[src/rtl/i2s_pkg.sv]
// Shared constants and types for the I2S transmitter.
package i2s_pkg;

  localparam int unsigned SLOT_BITS            = 32;
  localparam int unsigned FRAME_TICKS          = 512;
  localparam int unsigned DEFAULT_SAMPLE_WIDTH = 16;
  localparam int unsigned DEFAULT_MCLK_DIV     = 3;

  // Width of the frame counter t (0..FRAME_TICKS-1).
  localparam int unsigned T_WIDTH = $clog2(FRAME_TICKS);

  // Word-select meaning of i2s_lrck.
  typedef enum logic {
    CH_LEFT  = 1'b0,
    CH_RIGHT = 1'b1
  } i2s_ch_e;

endpackage

[src/rtl/i2s_clk_gen.sv]
// MCLK divider, 9-bit frame counter and the derived I2S clock outputs.
module i2s_clk_gen
  import i2s_pkg::*;
#(
  parameter int unsigned MCLK_DIV = DEFAULT_MCLK_DIV
) (
  input  logic               sys_clk,
  input  logic               sys_rst,
  output logic               tick,
  output logic [T_WIDTH-1:0] t,
  output logic               i2s_mclk,
  output logic               i2s_bck,
  output logic               i2s_lrck
);

  localparam logic [7:0] DIV_LAST = 8'(MCLK_DIV - 1);

  logic [7:0]         div_q, div_d;
  logic [T_WIDTH-1:0] t_q, t_d;

  // Divider wraps at MCLK_DIV-1; each wrap advances the frame counter.
  always_comb begin
    tick  = (div_q == DIV_LAST);
    div_d = tick ? '0 : div_q + 8'd1;
    t_d   = tick ? t_q + T_WIDTH'(1) : t_q;
  end

  // Divider and frame counter state.
  always_ff @(posedge sys_clk or posedge sys_rst) begin
    if (sys_rst) begin
      div_q <= '0;
      t_q   <= '0;
    end else begin
      div_q <= div_d;
      t_q   <= t_d;
    end
  end

  assign t        = t_q;
  assign i2s_mclk = t_q[0];
  assign i2s_bck  = t_q[2];
  assign i2s_lrck = t_q[T_WIDTH-1];

endmodule

[src/rtl/i2s_transmitter.sv]
// Philips-format I2S transmitter with a one-pair holding register.
// Optional feature: define I2S_TX_UNDERRUN_CNT_EN to add the 16-bit
// saturating underrun_count output.
module i2s_transmitter
  import i2s_pkg::*;
#(
  parameter int unsigned MCLK_DIV     = DEFAULT_MCLK_DIV,
  parameter int unsigned SAMPLE_WIDTH = DEFAULT_SAMPLE_WIDTH
) (
  input  logic                    sys_clk,
  input  logic                    sys_rst,
  input  logic                    s_valid,
  output logic                    s_ready,
  input  logic [SAMPLE_WIDTH-1:0] s_left,
  input  logic [SAMPLE_WIDTH-1:0] s_right,
  output logic                    i2s_mclk,
  output logic                    i2s_bck,
  output logic                    i2s_lrck,
  output logic                    i2s_dout,
  output logic                    frame_start,
  output logic                    underrun
`ifdef I2S_TX_UNDERRUN_CNT_EN
  ,
  output logic [15:0]             underrun_count
`endif
);

  localparam logic [4:0] LAST_SLOT = 5'(SAMPLE_WIDTH);

  logic               tick;
  logic [T_WIDTH-1:0] t;
  logic               bit_edge, frame_load, accept, in_sample;
  logic [5:0]         bit_next;
  i2s_ch_e            ch_next;

  logic                    hold_full_q, hold_full_d;
  logic [SAMPLE_WIDTH-1:0] hold_l_q, hold_l_d, hold_r_q, hold_r_d;
  logic [SAMPLE_WIDTH-1:0] shift_l_q, shift_l_d, shift_r_q, shift_r_d;
  logic                    dout_q, dout_d;
  logic                    fs_q, fs_d;
  logic                    ur_q, ur_d;
  logic                    ready_q, ready_d;
`ifdef I2S_TX_UNDERRUN_CNT_EN
  logic [15:0]             cnt_q, cnt_d;
`endif

  i2s_clk_gen #(
    .MCLK_DIV (MCLK_DIV)
  ) u_clk_gen (
    .sys_clk  (sys_clk),
    .sys_rst  (sys_rst),
    .tick     (tick),
    .t        (t),
    .i2s_mclk (i2s_mclk),
    .i2s_bck  (i2s_bck),
    .i2s_lrck (i2s_lrck)
  );

  // Slot/channel about to start, load and bit-shift decisions, handshake.
  always_comb begin
    hold_full_d = hold_full_q;
    hold_l_d    = hold_l_q;
    hold_r_d    = hold_r_q;
    shift_l_d   = shift_l_q;
    shift_r_d   = shift_r_q;
    dout_d      = dout_q;
    fs_d        = 1'b0;
    ur_d        = 1'b0;

    bit_edge   = tick && (t[2:0] == 3'b111);
    frame_load = tick && (t == '1);
    accept     = s_valid && ready_q;
    // t[8:3] of the bit period that begins on this BCK falling edge.
    bit_next   = t[T_WIDTH-1:3] + 6'd1;
    ch_next    = i2s_ch_e'(bit_next[5]);
    in_sample  = (bit_next[4:0] != '0) && (bit_next[4:0] <= LAST_SLOT);

    if (bit_edge) begin
      dout_d = 1'b0;
      if (in_sample) begin
        if (ch_next == CH_LEFT) begin
          dout_d    = shift_l_q[SAMPLE_WIDTH-1];
          shift_l_d = shift_l_q << 1;
        end else begin
          dout_d    = shift_r_q[SAMPLE_WIDTH-1];
          shift_r_d = shift_r_q << 1;
        end
      end
    end

    // The wrap tick is also a bit edge, but slot 0 never shifts, so the
    // load below cannot collide with a shift.
    if (frame_load) begin
      fs_d = 1'b1;
      if (hold_full_q) begin
        shift_l_d = hold_l_q;
        shift_r_d = hold_r_q;
      end else begin
        shift_l_d = '0;
        shift_r_d = '0;
        ur_d      = 1'b1;
      end
      hold_full_d = 1'b0;
    end

    // Applied after the load so a pair offered on an empty load cycle is
    // kept for the following frame.
    if (accept) begin
      hold_full_d = 1'b1;
      hold_l_d    = s_left;
      hold_r_d    = s_right;
    end

    ready_d = !hold_full_d;

`ifdef I2S_TX_UNDERRUN_CNT_EN
    cnt_d = cnt_q;
    if (ur_d && (cnt_q != '1)) begin
      cnt_d = cnt_q + 16'd1;
    end
`endif
  end

  // Holding register, shift registers and registered outputs.
  always_ff @(posedge sys_clk or posedge sys_rst) begin
    if (sys_rst) begin
      hold_full_q <= 1'b0;
      hold_l_q    <= '0;
      hold_r_q    <= '0;
      shift_l_q   <= '0;
      shift_r_q   <= '0;
      dout_q      <= 1'b0;
      fs_q        <= 1'b0;
      ur_q        <= 1'b0;
      ready_q     <= 1'b0;
`ifdef I2S_TX_UNDERRUN_CNT_EN
      cnt_q       <= '0;
`endif
    end else begin
      hold_full_q <= hold_full_d;
      hold_l_q    <= hold_l_d;
      hold_r_q    <= hold_r_d;
      shift_l_q   <= shift_l_d;
      shift_r_q   <= shift_r_d;
      dout_q      <= dout_d;
      fs_q        <= fs_d;
      ur_q        <= ur_d;
      ready_q     <= ready_d;
`ifdef I2S_TX_UNDERRUN_CNT_EN
      cnt_q       <= cnt_d;
`endif
    end
  end

  assign s_ready     = ready_q;
  assign i2s_dout    = dout_q;
  assign frame_start = fs_q;
  assign underrun    = ur_q;
`ifdef I2S_TX_UNDERRUN_CNT_EN
  assign underrun_count = cnt_q;
`endif

endmodule

[config.mk]
export PLATFORM = ihp-sg13g2
export DESIGN_NAME = i2s_transmitter
export DESIGN_NICKNAME = d
export VERILOG_FILES = /design/src/rtl/i2s_pkg.sv /design/src/rtl/i2s_clk_gen.sv /design/src/rtl/i2s_transmitter.sv
export SDC_FILE = /design/constraint.sdc
export NUM_CORES = 1
export LEC_CHECK = 0
export BUFFER_PORTS_ARGS = -buffer_cell sg13g2_buf_2
export CAP_MARGIN = 20
export CORE_UTILIZATION = 25
export DETAILED_ROUTE_END_ITERATION = 10
export PLACE_DENSITY_LB_ADDON = 0.12
export SETUP_SLACK_MARGIN = 0.15
export SLEW_MARGIN = 20
export SYNTH_ARGS = -nofsm -noshare
export SYNTH_HDL_FRONTEND = slang
export SYNTH_SLANG_ARGS = --single-unit
[constraint.sdc]
create_clock -name sys_clk -period 2.58 [get_ports sys_clk]
set_input_delay 0.258 -clock sys_clk [delete_from_list [all_inputs] [get_ports sys_clk]]
set_output_delay 0.258 -clock sys_clk [all_outputs]
set_load 0.1 [all_outputs]
## Yosys cells after proc, flatten, opt, wreduce, memory -nomap -nowiden

Index checks and enable logic that the tools add are counted.

| word-level totals | value |
|---|---|
| input port bits | 35 |
| register bits | 86 |
| logic and storage cells | 48 |
| output and inout port bits | 7 |

| cells by class | value |
|---|---|
| add/subtract/negate cells | 3 |
| $lt $le $gt $ge | 1 |
| reduce and logical (&&, ||, !) cells | 11 |
| multiplexer cells | 18 |
| equal/unequal tests | 4 |

Operators by type and width:

| cell | number |
|---|---|
| 2-to-1 mux 16 bit | 10 |
| adder 9 x 1 -> 9 bit (second input constant) | 1 |
| == test 9 bit (second input constant) | 1 |
| adder 8 x 1 -> 8 bit (second input constant) | 1 |
| == test 8 x 2 -> 1 bit (second input constant) | 1 |
| 2-to-1 mux 8 bit | 1 |
| 2-to-1 mux 1 bit | 7 |
| adder 6 x 1 -> 6 bit (second input constant) | 1 |
| AND reduction 3 bit | 2 |
| nonzero test 2 bit | 3 |
| less-or-equal comparator 5 bit (second input constant) | 1 |
| nonzero test 5 bit | 1 |
| logical AND 1 bit | 4 |
| == test 3 bit (second input constant) | 1 |
| inequality test 2 bit (second input constant) | 1 |
| zero test 1 bit | 1 |

## Longest topological paths before layout

Gate-level depths: netlist of the first run.

| depth | value |
|---|---|
| depth after elaboration | 6 |
| depth in mapped cells | 7 |
| mapped depth without buffers | 4 |

## By module

From an unflattened synthesis of the first run, not the netlist that was laid out.

| second synthesis, totals | value |
|---|---|
| cell total of the unflattened synthesis | 313 |
| area total of the unflattened synthesis | 6623.8 µm² |

By module, submodules not included:

| module | area an instance (µm²) | instances | cells each | sequential area each (µm²) |
|---|---|---|---|---|
| i2s_transmitter | 5286.6 | 1 | 252 | 3380.2 |
| i2s_clk_gen | 1337.2 | 1 | 61 | 832.8 |

## Worst setup path before layout of the first run

Ideal clock, no wire load.

| timing | value |
|---|---|
| kind | flip-flop to flip-flop |
| start point | reg u_clk_gen.t_q[0], in the netlist u_clk_gen.t[0] |
| end point | reg u_clk_gen.t_q[8], in the netlist u_clk_gen.t[8] |
| path buffers | 1 |
| cell stages (with the launch flop) | 6 |
| clock period less this slack | 1.376 ns |
| setup time | 0.139 ns |
| arrival | 1.237 ns |
| path slack | 1.204 ns |
| cell sequence | dfrbpq_1 -> nand3_1 -> nor4_2 -> buf_8 -> nand3_1 -> xnor2_1 |

| between the ends | value |
|---|---|
| word-level cells in the longest chain between the ends | 1 |

RTL lines:

| element | RTL line | RTL |
|---|---|---|
| start, declared | i2s_clk_gen.sv:19 | `logic [T_WIDTH-1:0] t_q, t_d;` |
| start signal, assigned | i2s_clk_gen.sv:35 | `t_q <= t_d;` |
| adder 9 x 1 -> 9 bit | i2s_clk_gen.sv:25 | `t_d = tick ? t_q + T_WIDTH'(1) : t_q;` |

No other way between the ends.
A chain may end at the register's enable or synchronous reset.

## Worst setup path in the final report of the first run

| timing | value |
|---|---|
| start point | reg u_clk_gen.div_q[5] |
| end point | reg shift_r_q[8] |

| between the ends | value |
|---|---|
| word-level cells in the longest chain between the ends | 4 |

RTL lines:

| element | RTL line | RTL |
|---|---|---|
| start, declared | i2s_clk_gen.sv:18 | `logic [7:0] div_q, div_d;` |
| start signal, assigned | i2s_clk_gen.sv:34 | `div_q <= div_d;` |
| == test 8 x 2 -> 1 bit * | i2s_clk_gen.sv:23 | `tick = (div_q == DIV_LAST);` |
| logical AND 1 bit (on tied branches) | i2s_transmitter.sv:71, i2s_transmitter.sv:70 |  |
| nonzero test 2 bit (no line) | n/a |  |
| AND reduction 3 bit (no line) | n/a |  |
| end signal, assigned | i2s_transmitter.sv:144 | `shift_r_q <= shift_r_d;` |
| end, declared | i2s_transmitter.sv:38 | `logic [SAMPLE_WIDTH-1:0] shift_l_q, shift_l_d, shift_r_q, shift_r_d;` |

Mark *: on every way between the ends. The rest lies on a longest branch, timed or not.

==> reports/metrics.cfg, run 1 <==
[synth]
yosys-top-cells-area = dfrbpq_1, mux2_1, a22oi_1, nand3_1, o21ai_1
syn_area_um2 = 7053
syn-num-nets = 391
ys_seq_area_share_pct = 59.75
synth.distinct_cells = 25
yosysTopAreaCell = dfrbpq_1
synth_ff_type = dfrbpq_1
syn_avg_cell_area_um2 = 19.81
synth_top_area_share_pct = 59.75
syn_inst = 356
yosys.cell_count.top_type = dfrbpq_1
ys_ff_latch = 86
synthTopCellsByCount = dfrbpq_1, nand2_1, nand3_1, inv_1
yosys_warnings = 1

[floorplan]
initial_core_util_pct = 25.31
ios = 42
die_w_um = 203.0
dieArea_um2 = 41190
fp.coreArea_um2 = 27860
num_rows = 44
die_h_um = 203.0
taps = 0

[final_layout]
insertedDiodeCount = 0
final_layout_size_suffix_gt1_share_pct = 13.54
final_nets = 470
fillers = 1850
area_delta_synth_final_pct = 16.44
post-route-util_pct = 29.47

[grt]
grt.overflow.total = 0
grtUsageTotal_pct = 4.358
grt_max_degree = 17
grt_pass1_wl_mm = 20.07
grt_pass1_vias = 3051
antenna_found_initial = 0

[worst_setup_path]
cp-end-kind = flop
path_max_fanout = 8
cp_data_arrival_time_ns = 1.58
cp-start-kind = flop
critical_path_required_ns = 2.74
path_class = flop to flop

[sta]
finClkSkew_ns = 0.005985
tightest_slew_ns = 0.3152
drv_fanout = 1
slew_headroom_pct = 87.43
report.final.hold_viol_count = 0
setup_viol = 0
setup_tns_ns = 0
post-route-period-util_pct = 54.92
slew_violations = 0
rsz0062_at_grt = false
period_minus_slack_ns = 1.417
fmax_ghz = 0.7057

[cts]
clock-sinks = 86
tritoncts = done
clockBufferDepth = 2
cts_resized = 0
post_cts.repair.setup_buffers = 0
path_clk_slew_ns = 0.03
clock_latency_ns = 0.30
postCtsHoldBufs = 0
cts_made_buffers = 17
cts_root_buf = buf_8
cts_max_level = 4

[pwr]
p_leak_nw = 1275
p_per_area_nw_per_um2 = 443.2
vdd_ir_drop_max_v = 0.004577

[hold_path]
hold_path.class = input port to flop

[route]
wl_per_cell_um = 28.09
routed_wl_mm = 12.45
drc_errors = 0
vias = 2738
first_pass_iters = 4
vias_per_cell = 6.181
drtIter0Drc = 113
dr_wl_metal3_mm = 5.676
wl_metal4_um = 102
wirelength_metal2_mm = 6.667
ant_nets = 0

[outcome]
status = finished with violations
violations = fanout limit

[placed_design]
port_buffers = 41
dpl.hpwl_mm = 9.256
gp_congestion = 0.4774

[run]
maxCapViolCount = 0

critical path: stages, from the launching register on:
cell	delay [ns]
dfrbpq_1	0.20
or4_1	0.23
nor4_2	0.19
buf_1	0.19
buf_1	0.18
buf_1	0.20
a22oi_1	0.09
kinds of logic (layout without fill, tap and decap cells):
kind of cell	Yosys count	after routing	synth area share (%)
and+or+nand+nor	95	95	11.68
buffers and inverters	59	146	7.436
muxes	32	32	8.234
AOI/OAI and AO/OA	69	69	9.813
xor gates and xnor gates	15	15	3.088
DFF	86	86	59.75
registers in the layout, indices dropped and copies added (netlist names):
signal,count
shift_r_q,16
underrun,1
hold_r_q,16
hold_l_q,16
frame_start,1
hold_full_q,1
s_ready,1
u_clk_gen.t,9
shift_l_q,16
i2s_dout,1
u_clk_gen.div_q,8
per-layer routing:
metal,up-vias,part of all wire (%),track usage [%]
Metal1,1458,-,-
Metal2,1255,54,10.51
Metal3,25,46,7.264
Metal4,0,0.82,0
Metal5,-,0,0
metrics by stage:
step	hold WS, ns	area (um2)	power (mW)	setup WS (ns)	cells
floorplan	0.2584	7053	2.213	0.6261	356
global placement	0.2768	7408	2.284	1.202	416
detailed placement	0.2736	7408	2.285	1.131	416
CTS	0.1293	8212	3.674	1.137	443
global route	0.1181	8212	3.766	1.006	443
finish	0.1467	8212	3.639	1.163	443
final timing paths:
path | start | endpoint | slack [ns] | cells after the start
worst min-delay path | s_right[15] | hold_r_q[15] | 0.15 | 2
worst min register to register | u_clk_gen.div_q[7] | u_clk_gen.div_q[7] | 0.28 | 1
worst max-delay path | u_clk_gen.div_q[5] | shift_r_q[8] | 1.16 | 6
worst max register to register | u_clk_gen.div_q[5] | shift_r_q[8] | 1.16 | 6
max in group asynchronous | sys_rst | hold_r_q[12] | 1.63 | 5
min in group asynchronous | sys_rst | shift_r_q[0] | 0.25 | 2
power breakdown:
part	switching [mW]	internal, mW	total (mW)
clock network	0.438	0.939	1.38
logic	0.0844	0.116	0.200
registers	0.0534	2.01	2.06
placed cells by master (no fill, tap or decap), drive strengths merged:
cell and n:
a21o 3, a21oi 3, a22oi 31, and2 4, and4 3, buf 103, dfrbpq 86, inv 43
mux2 32, nand2 37, nand2b 3, nand3 35, nand4 2, nor2 5, nor2b 1, nor3 1
nor4 1, o21ai 32, or2 2, or4 1, xnor2 11, xor2 4
layout make-up:
| type | count | area (um2) | area share (%) |
|---|---|---|---|
| clock inverter | 10 | 54.43 | 0.6628 |
| timing repair buffer | 86 | 700.4 | 8.529 |
| inverter | 33 | 179.6 | 2.187 |
| sequential | 86 | 4213 | 51.30 |
| clock buffer | 17 | 749.3 | 9.125 |
| multi-input combinational | 211 | 2315 | 28.19 |
Note: power is estimated with default switching activity, not from simulation.
==> inputs of run 2 (changes only) <==
==> constraint.sdc (replaced) <==
create_clock -name sys_clk -period 1.3 [get_ports sys_clk]
set_input_delay 0.13 -clock sys_clk [delete_from_list [all_inputs] [get_ports sys_clk]]
set_output_delay 0.13 -clock sys_clk [all_outputs]
set_load 0.1 [all_outputs]
==> run 2 against run 1 <==
  * The run still ends with fanout limit unresolved
  * Register-to-register slack worse by 0.99 ns
  * Sequential share of layout area down 3.1 points
  * Wire length up 1.8%
  * Clock skew about the same
  * First-iteration DRC count down 35%
  * Non-clock buffer count up 37
  * Critical path type unchanged
==> reports/metrics.cfg, run 2 (same netlist as run 1, synthesis figures left out) <==
[final_layout]
final_nets = 507  ; +7.9%
most-common-layout-cells = dfrbpq_1, buf_2, inv_1, buf_1, nand3_1
insertedDiodeCount = 0  ; unchanged
seq_area_um2 = 4220  ; +0.17%
final_layout_size_suffix_gt1_share_pct = 19.58  ; +6.0 points
area_delta_synth_final_pct = 24.23
multi_input_area_um2 = 2326  ; +0.47%
layout_commonest_cell = dfrbpq_1
fillers = 1841  ; -0.49%

[sta]
fmax_ghz = 0.8904  ; +26%
setup_viol = 0  ; unchanged
finClkSkew_ns = 0.005557  ; -0.0004278 ns
tightest_slew_ns = 0.2797  ; -0.03549 ns
rsz0062_at_grt = true
slew_violations = 0  ; unchanged
drv_fanout = 1  ; unchanged
finalWorstSetupSlack_ns = 0.1769  ; -0.9861 ns
report.final.hold_viol_count = 0  ; unchanged
post-route-period-util_pct = 86.39  ; +31 points
slew_headroom_pct = 88.85  ; +1.4 points
period_minus_slack_ns = 1.123  ; -0.2939 ns

[cts]
cts_root_buf = buf_8
clock-sinks = 86  ; unchanged
cts_max_level = 4  ; unchanged
tritoncts = done
cts_made_buffers = 17  ; unchanged
clockBufferDepth = 2  ; unchanged
path_clk_slew_ns = 0.03  ; about the same
clock_latency_ns = 0.30  ; about the same

[route]
drc_errors = 0  ; unchanged
routed_wl_mm = 12.67  ; +1.8%
ant_nets = 0  ; unchanged
vias = 2786  ; +1.8%
drtIter0Drc = 74  ; -35%
first_pass_iters = 4  ; unchanged
wl_per_cell_um = 26.39  ; -6.1%
vias_per_cell = 5.804  ; -6.1%

[placed_design]
gp_congestion = 0.4761  ; -0.27%
dp_slack_ns = -0.04597  ; -1.177 ns
port_buffers = 41  ; unchanged
dpl.hpwl_mm = 9.206  ; -0.55%

[pwr]
p_sw_share_pct = 15.69  ; -0.14 points
p_per_area_nw_per_um2 = 827.2  ; +87%
power.switching_mw = 1.137  ; +97%
pwr-share-comb_pct = 5.9  ; +0.4 points
p_leak_nw = 1245  ; -2.4%
vdd_ir_drop_max_v = 0.02440  ; +430%
pwr-share-clk_pct = 37.6  ; -0.3 points
p_int_mw = 6.110  ; +100%
pwr-share-seq_pct = 56.5  ; about the same
totalPowerFinal_mw = 7.248  ; +99%

[grt]
grt_max_degree = 17  ; unchanged
grt_pass1_wl_mm = 20.17  ; +0.54%
grt.overflow.total = 0  ; unchanged
grt_pass1_vias = 3105  ; +1.8%
grtUsageTotal_pct = 4.391  ; +0.033 points
antenna_found_initial = 0  ; unchanged

[worst_setup_path]
reg2reg_to = shift_l_q[0]
cp_cell_sequence = or4_1 > nor4_2 > buf_2 > buf_4 > and4_1 > a21o_1
path_class = flop to flop
critical_path_buf_inv_count = 2  ; -1
r2r_slack_ns = 0.18  ; -0.99 ns
cp-end-kind = flop
cp_data_arrival_time_ns = 1.31  ; -0.27 ns
path_max_fanout = 7  ; -1
crit_start = u_clk_gen.div_q[7]
cpMaxStageDelayCell = or4_1
r2r_start = u_clk_gen.div_q[7]
critPathTopFamily = simple AND/OR/NAND/NOR gates
critical_path_required_ns = 1.48  ; -1.26 ns
cp-start-kind = flop
reg2reg_depth = 6  ; unchanged
critPathMaxStageDelay_ns = 0.23  ; about the same

[floorplan]
initial_core_util_pct = 25.31  ; unchanged
fp.coreArea_um2 = 27860  ; unchanged
ios = 42  ; unchanged
num_rows = 44  ; unchanged
die_h_um = 203.0  ; unchanged
die_w_um = 203.0  ; unchanged
dieArea_um2 = 41190  ; unchanged
taps = 0  ; unchanged

[outcome]
violations = fanout limit
status = finished with violations

[run]
maxCapViolCount = 0  ; unchanged

[hold_path]
holdPathEnd = hold_r_q[0]
min_from = s_right[0]
whs_path_depth = 2  ; unchanged
hold_path.class = input port to flop

[run 2: worst reg2reg max path, stage delays in order (launching register included)]
cell and delay [ns]:
dfrbpq_1 0.18, or4_1 0.23, nor4_2 0.09, buf_2 0.14, buf_4 0.13, and4_1 0.17, a21o_1 0.07
[run 2: cell type report]
| class | instances | area share, % |
|---|---|---|
| clock inverter | 10 | 0.6212 |
| multi-input combinational | 211 | 26.55 |
| clock buffer | 17 | 8.552 |
| timing repair buffer | 123 | 14.04 |
| inverter | 33 | 2.071 |
| sequential | 86 | 48.17 |
[run 2: how the worst max path moves through the flow]
stage / cells past startpoint / slack, ns / to
after floorplan: 5 / 0.07 / u_clk_gen.t[8]
after global placement: 5 / 0.02 / u_clk_gen.t[3]
after detailed placement: 5 / -0.05 / u_clk_gen.t[3]
after CTS: 6 / 0.13 / shift_l_q[0]
after global routing: 7 / 0.11 / shift_r_q[11]
final: 6 / 0.18 / shift_l_q[0]
[run 2: power groups by stage]
stage	registers [mW]	clock network [mW]	logic (mW)
2_1_floorplan	4.09	0	0.289
3_3_place_gp	4.14	0	0.409
3_5_place_dp	4.13	0	0.407
4_1_cts	4.11	2.78	0.428
5_1_grt	4.13	2.89	0.481
6_report	4.10	2.73	0.427
[run 2: metal layers]
layer / vias to the layer above / global-route usage (%) / wire length, um
Metal2: 1226 / 10.50 / 6648
Metal3: 29 / 7.388 / 5880
Metal1: 1531 / - / -
Metal4: 0 / 0 / 136
Metal5: - / 0 / 0
[run 2: per-stage QoR]
stage	cells	util (%)	TNS, ns	hold slack (ns)	area [um2]
finish	480	31.45	0	0.02287	8762
global route	480	31.45	0	0.0001878	8762
CTS	473	31.00	0	0.0005431	8637
detailed placement	433	27.33	-0.1355	0.2762	7615
global placement	433	27.33	0	0.2734	7615
floorplan	356	-	0	0.2584	7112
[run 2: what timing repair did]
| action | in CTS | in global routing |
|---|---|---|
| hold buffers | 9 | 4 |
| resized for setup | 13 | 9 |
| setup buffers | 4 | 3 |
| pin swaps | 3 | 12 |
| endpoints found under the hold margin | 9 | 4 |
| setup endpoints to repair | 41 | 40 |
==> inputs of run 3 (changes only) <==
--- a/config.mk
+++ b/config.mk
@@ -7,7 +7,10 @@
 export LEC_CHECK = 0
 export BUFFER_PORTS_ARGS = -buffer_cell sg13g2_buf_2
 export CAP_MARGIN = 20
+export CELL_PAD_IN_SITES_DETAIL_PLACEMENT = 1
+export CELL_PAD_IN_SITES_GLOBAL_PLACEMENT = 1
 export CORE_UTILIZATION = 25
+export CTS_CLUSTER_SIZE = 7
 export DETAILED_ROUTE_END_ITERATION = 10
 export PLACE_DENSITY_LB_ADDON = 0.12
 export SETUP_SLACK_MARGIN = 0.15
==> run 3 against run 2 <==
  * The run still ends with fanout limit unresolved
  * Maximum frequency hardly changed
  * Combinational power fell by 1%
  * Via count grew 0.32%
  * First-iteration DRC count increased by 16%
  * Sequential power barely moved
  * Largest power group unchanged
  * Sequential share of layout area is 0.95 points higher
  * Clock power about the same
==> reports/metrics.cfg, run 3 (same netlist as run 1, synthesis figures left out) <==
[floorplan]
ios = 42  ; unchanged
fp.coreArea_um2 = 27860  ; unchanged
taps = 0  ; unchanged
die_w_um = 203.0  ; unchanged
dieArea_um2 = 41190  ; unchanged
initial_core_util_pct = 25.31  ; unchanged
num_rows = 44  ; unchanged
die_h_um = 203.0  ; unchanged

[sta]
setup_viol = 0  ; unchanged
rsz0062_at_grt = true
slew_violations = 0  ; unchanged
tightest_slew_ns = 0.2369  ; -0.04275 ns
finalWorstSetupSlack_ns = 0.1777  ; +0.0008230 ns
finClkSkew_ns = 0.002889  ; -0.002668 ns
post-route-period-util_pct = 86.33  ; about the same
drv_fanout = 1  ; unchanged
period_minus_slack_ns = 1.122  ; -0.0008230 ns
report.final.hold_viol_count = 0  ; unchanged
slew_headroom_pct = 90.55  ; +1.7 points
fmax_ghz = 0.8911  ; about the same
setup_tns_ns = 0  ; unchanged

[worst_setup_path]
critical_path_required_ns = 1.47  ; about the same
reg2reg_to = shift_l_q[11]
r2r_start = u_clk_gen.div_q[4]
critPathMaxStageDelay_ns = 0.22  ; about the same
critPathTopFamily = simple AND/OR/NAND/NOR gates
cpMaxStageDelayCell = or4_1
cp-end-kind = flop
path_max_fanout = 7  ; unchanged
cp_data_arrival_time_ns = 1.29  ; -0.02 ns
path_class = flop to flop
cp_cell_sequence = or4_1 > nor4_2 > buf_8 > o21ai_1 > buf_2 > a22oi_1
critical_path_buf_inv_count = 2  ; unchanged
reg2reg_depth = 6  ; unchanged
cp-start-kind = flop
r2r_slack_ns = 0.18  ; about the same

[route]
drc_errors = 0  ; unchanged
dr_wl_metal3_mm = 6.473  ; +10%
wl_per_cell_um = 29.01  ; +10%
first_pass_iters = 4  ; unchanged
drtIter0Drc = 86  ; +16%
wirelength_metal2_mm = 6.907  ; +3.9%
routed_wl_mm = 13.46  ; +6.3%
wl_metal4_um = 80  ; -41%
vias_per_cell = 6.024  ; +3.8%
ant_nets = 0  ; unchanged
vias = 2795  ; +0.32%

[final_layout]
stdcell_area_um2 = 8608  ; -1.8%
most-common-layout-cells = dfrbpq_1, buf_2, inv_1, nand2_1, nand3_1
layout_commonest_cell = dfrbpq_1
insertedDiodeCount = 0  ; unchanged
fillers = 1934  ; +5.1%
seq_area_um2 = 4228  ; +0.17%
area_delta_synth_final_pct = 22.05
final_layout_size_suffix_gt1_share_pct = 21.34  ; +1.8 points
post-route-util_pct = 30.89  ; -0.55 points
final_nets = 491  ; -3.2%
multi_input_area_um2 = 2341  ; +0.62%

[cts]
clock-sinks = 86  ; unchanged
cts_max_level = 4  ; unchanged
clock_latency_ns = 0.30  ; about the same
clockBufferDepth = 2  ; unchanged
cts_root_buf = buf_8
cts_made_buffers = 17  ; unchanged
tritoncts = done
path_clk_slew_ns = 0.03  ; about the same

[placed_design]
postPlaceCellArea_um2 = 7579  ; -0.48%
dpl.hpwl_mm = 9.830  ; +6.8%
port_buffers = 41  ; unchanged
gp_congestion = 0.4953  ; +4.0%
dp_slack_ns = 0.05552  ; +0.1015 ns

[hold_path]
holdPathEnd = hold_r_q[3]
whs_path_depth = 2  ; unchanged
hold_path.class = input port to flop
min_from = s_right[3]

[run]
maxCapViolCount = 0  ; unchanged

[pwr]
vdd_ir_drop_max_v = 0.007651  ; -69%
p_per_area_nw_per_um2 = 842.8  ; +1.9%
p_leak_nw = 1226  ; -1.5%
totalPowerFinal_mw = 7.254  ; about the same

[grt]
grt_max_degree = 17  ; unchanged
grt.overflow.total = 0  ; unchanged
grt_pass1_vias = 3185  ; +2.6%
grt_pass1_wl_mm = 21.21  ; +5.1%
antenna_found_initial = 0  ; unchanged
grtUsageTotal_pct = 4.639  ; +0.25 points

[outcome]
status = finished with violations
violations = fanout limit

## run 3: worst max-delay path by stage
stage | from | to | slack [ns] | cells after the start
after floorplan | u_clk_gen.t[0] | u_clk_gen.t[8] | 0.07 | 5
after global placement | u_clk_gen.div_q[5] | shift_l_q[8] | 0.1 | 6
after detailed placement | u_clk_gen.div_q[5] | shift_l_q[8] | 0.06 | 6
after CTS | u_clk_gen.div_q[4] | shift_l_q[11] | 0.13 | 6
after global routing | u_clk_gen.div_q[4] | shift_l_q[11] | 0.10 | 6
final | u_clk_gen.div_q[4] | shift_l_q[11] | 0.18 | 6
## run 3: per-stage QoR
stage,hold slack (ns),instances
floorplan,0.2584,356
global placement,0.2702,425
detailed placement,0.2814,425
CTS,0.0007124,456
global route,0.001342,464
finish,0.02289,464
## run 3: area by class of cell
class	instances	area share (%)
clock buffer	17	8.706
clock inverter	10	0.6324
inverter	33	2.108
multi-input combinational	211	27.19
sequential	86	49.11
timing repair buffer	107	12.25
## run 3: report_power, final
group          total [mW]  internal [mW]  switching (mW)
registers            4.10           3.99           0.114
clock network        2.73           1.86           0.868
logic               0.422          0.254           0.168
## run 3: per-layer routing
metal	global-route usage [%]	vias up	share of wire, %
Metal1	-	1499	-
Metal4	0	2	0.59
Metal3	7.959	10	48
Metal5	0	-	0.0074
Metal2	10.89	1284	51
## run 3: repair_timing
item,4_1_cts,5_1_grt
setup endpoints to repair,36,39
pin swaps,6,6
resized for setup,17,10
hold buffers,1,5
setup buffers,3,3
hold endpoints to repair,1,5
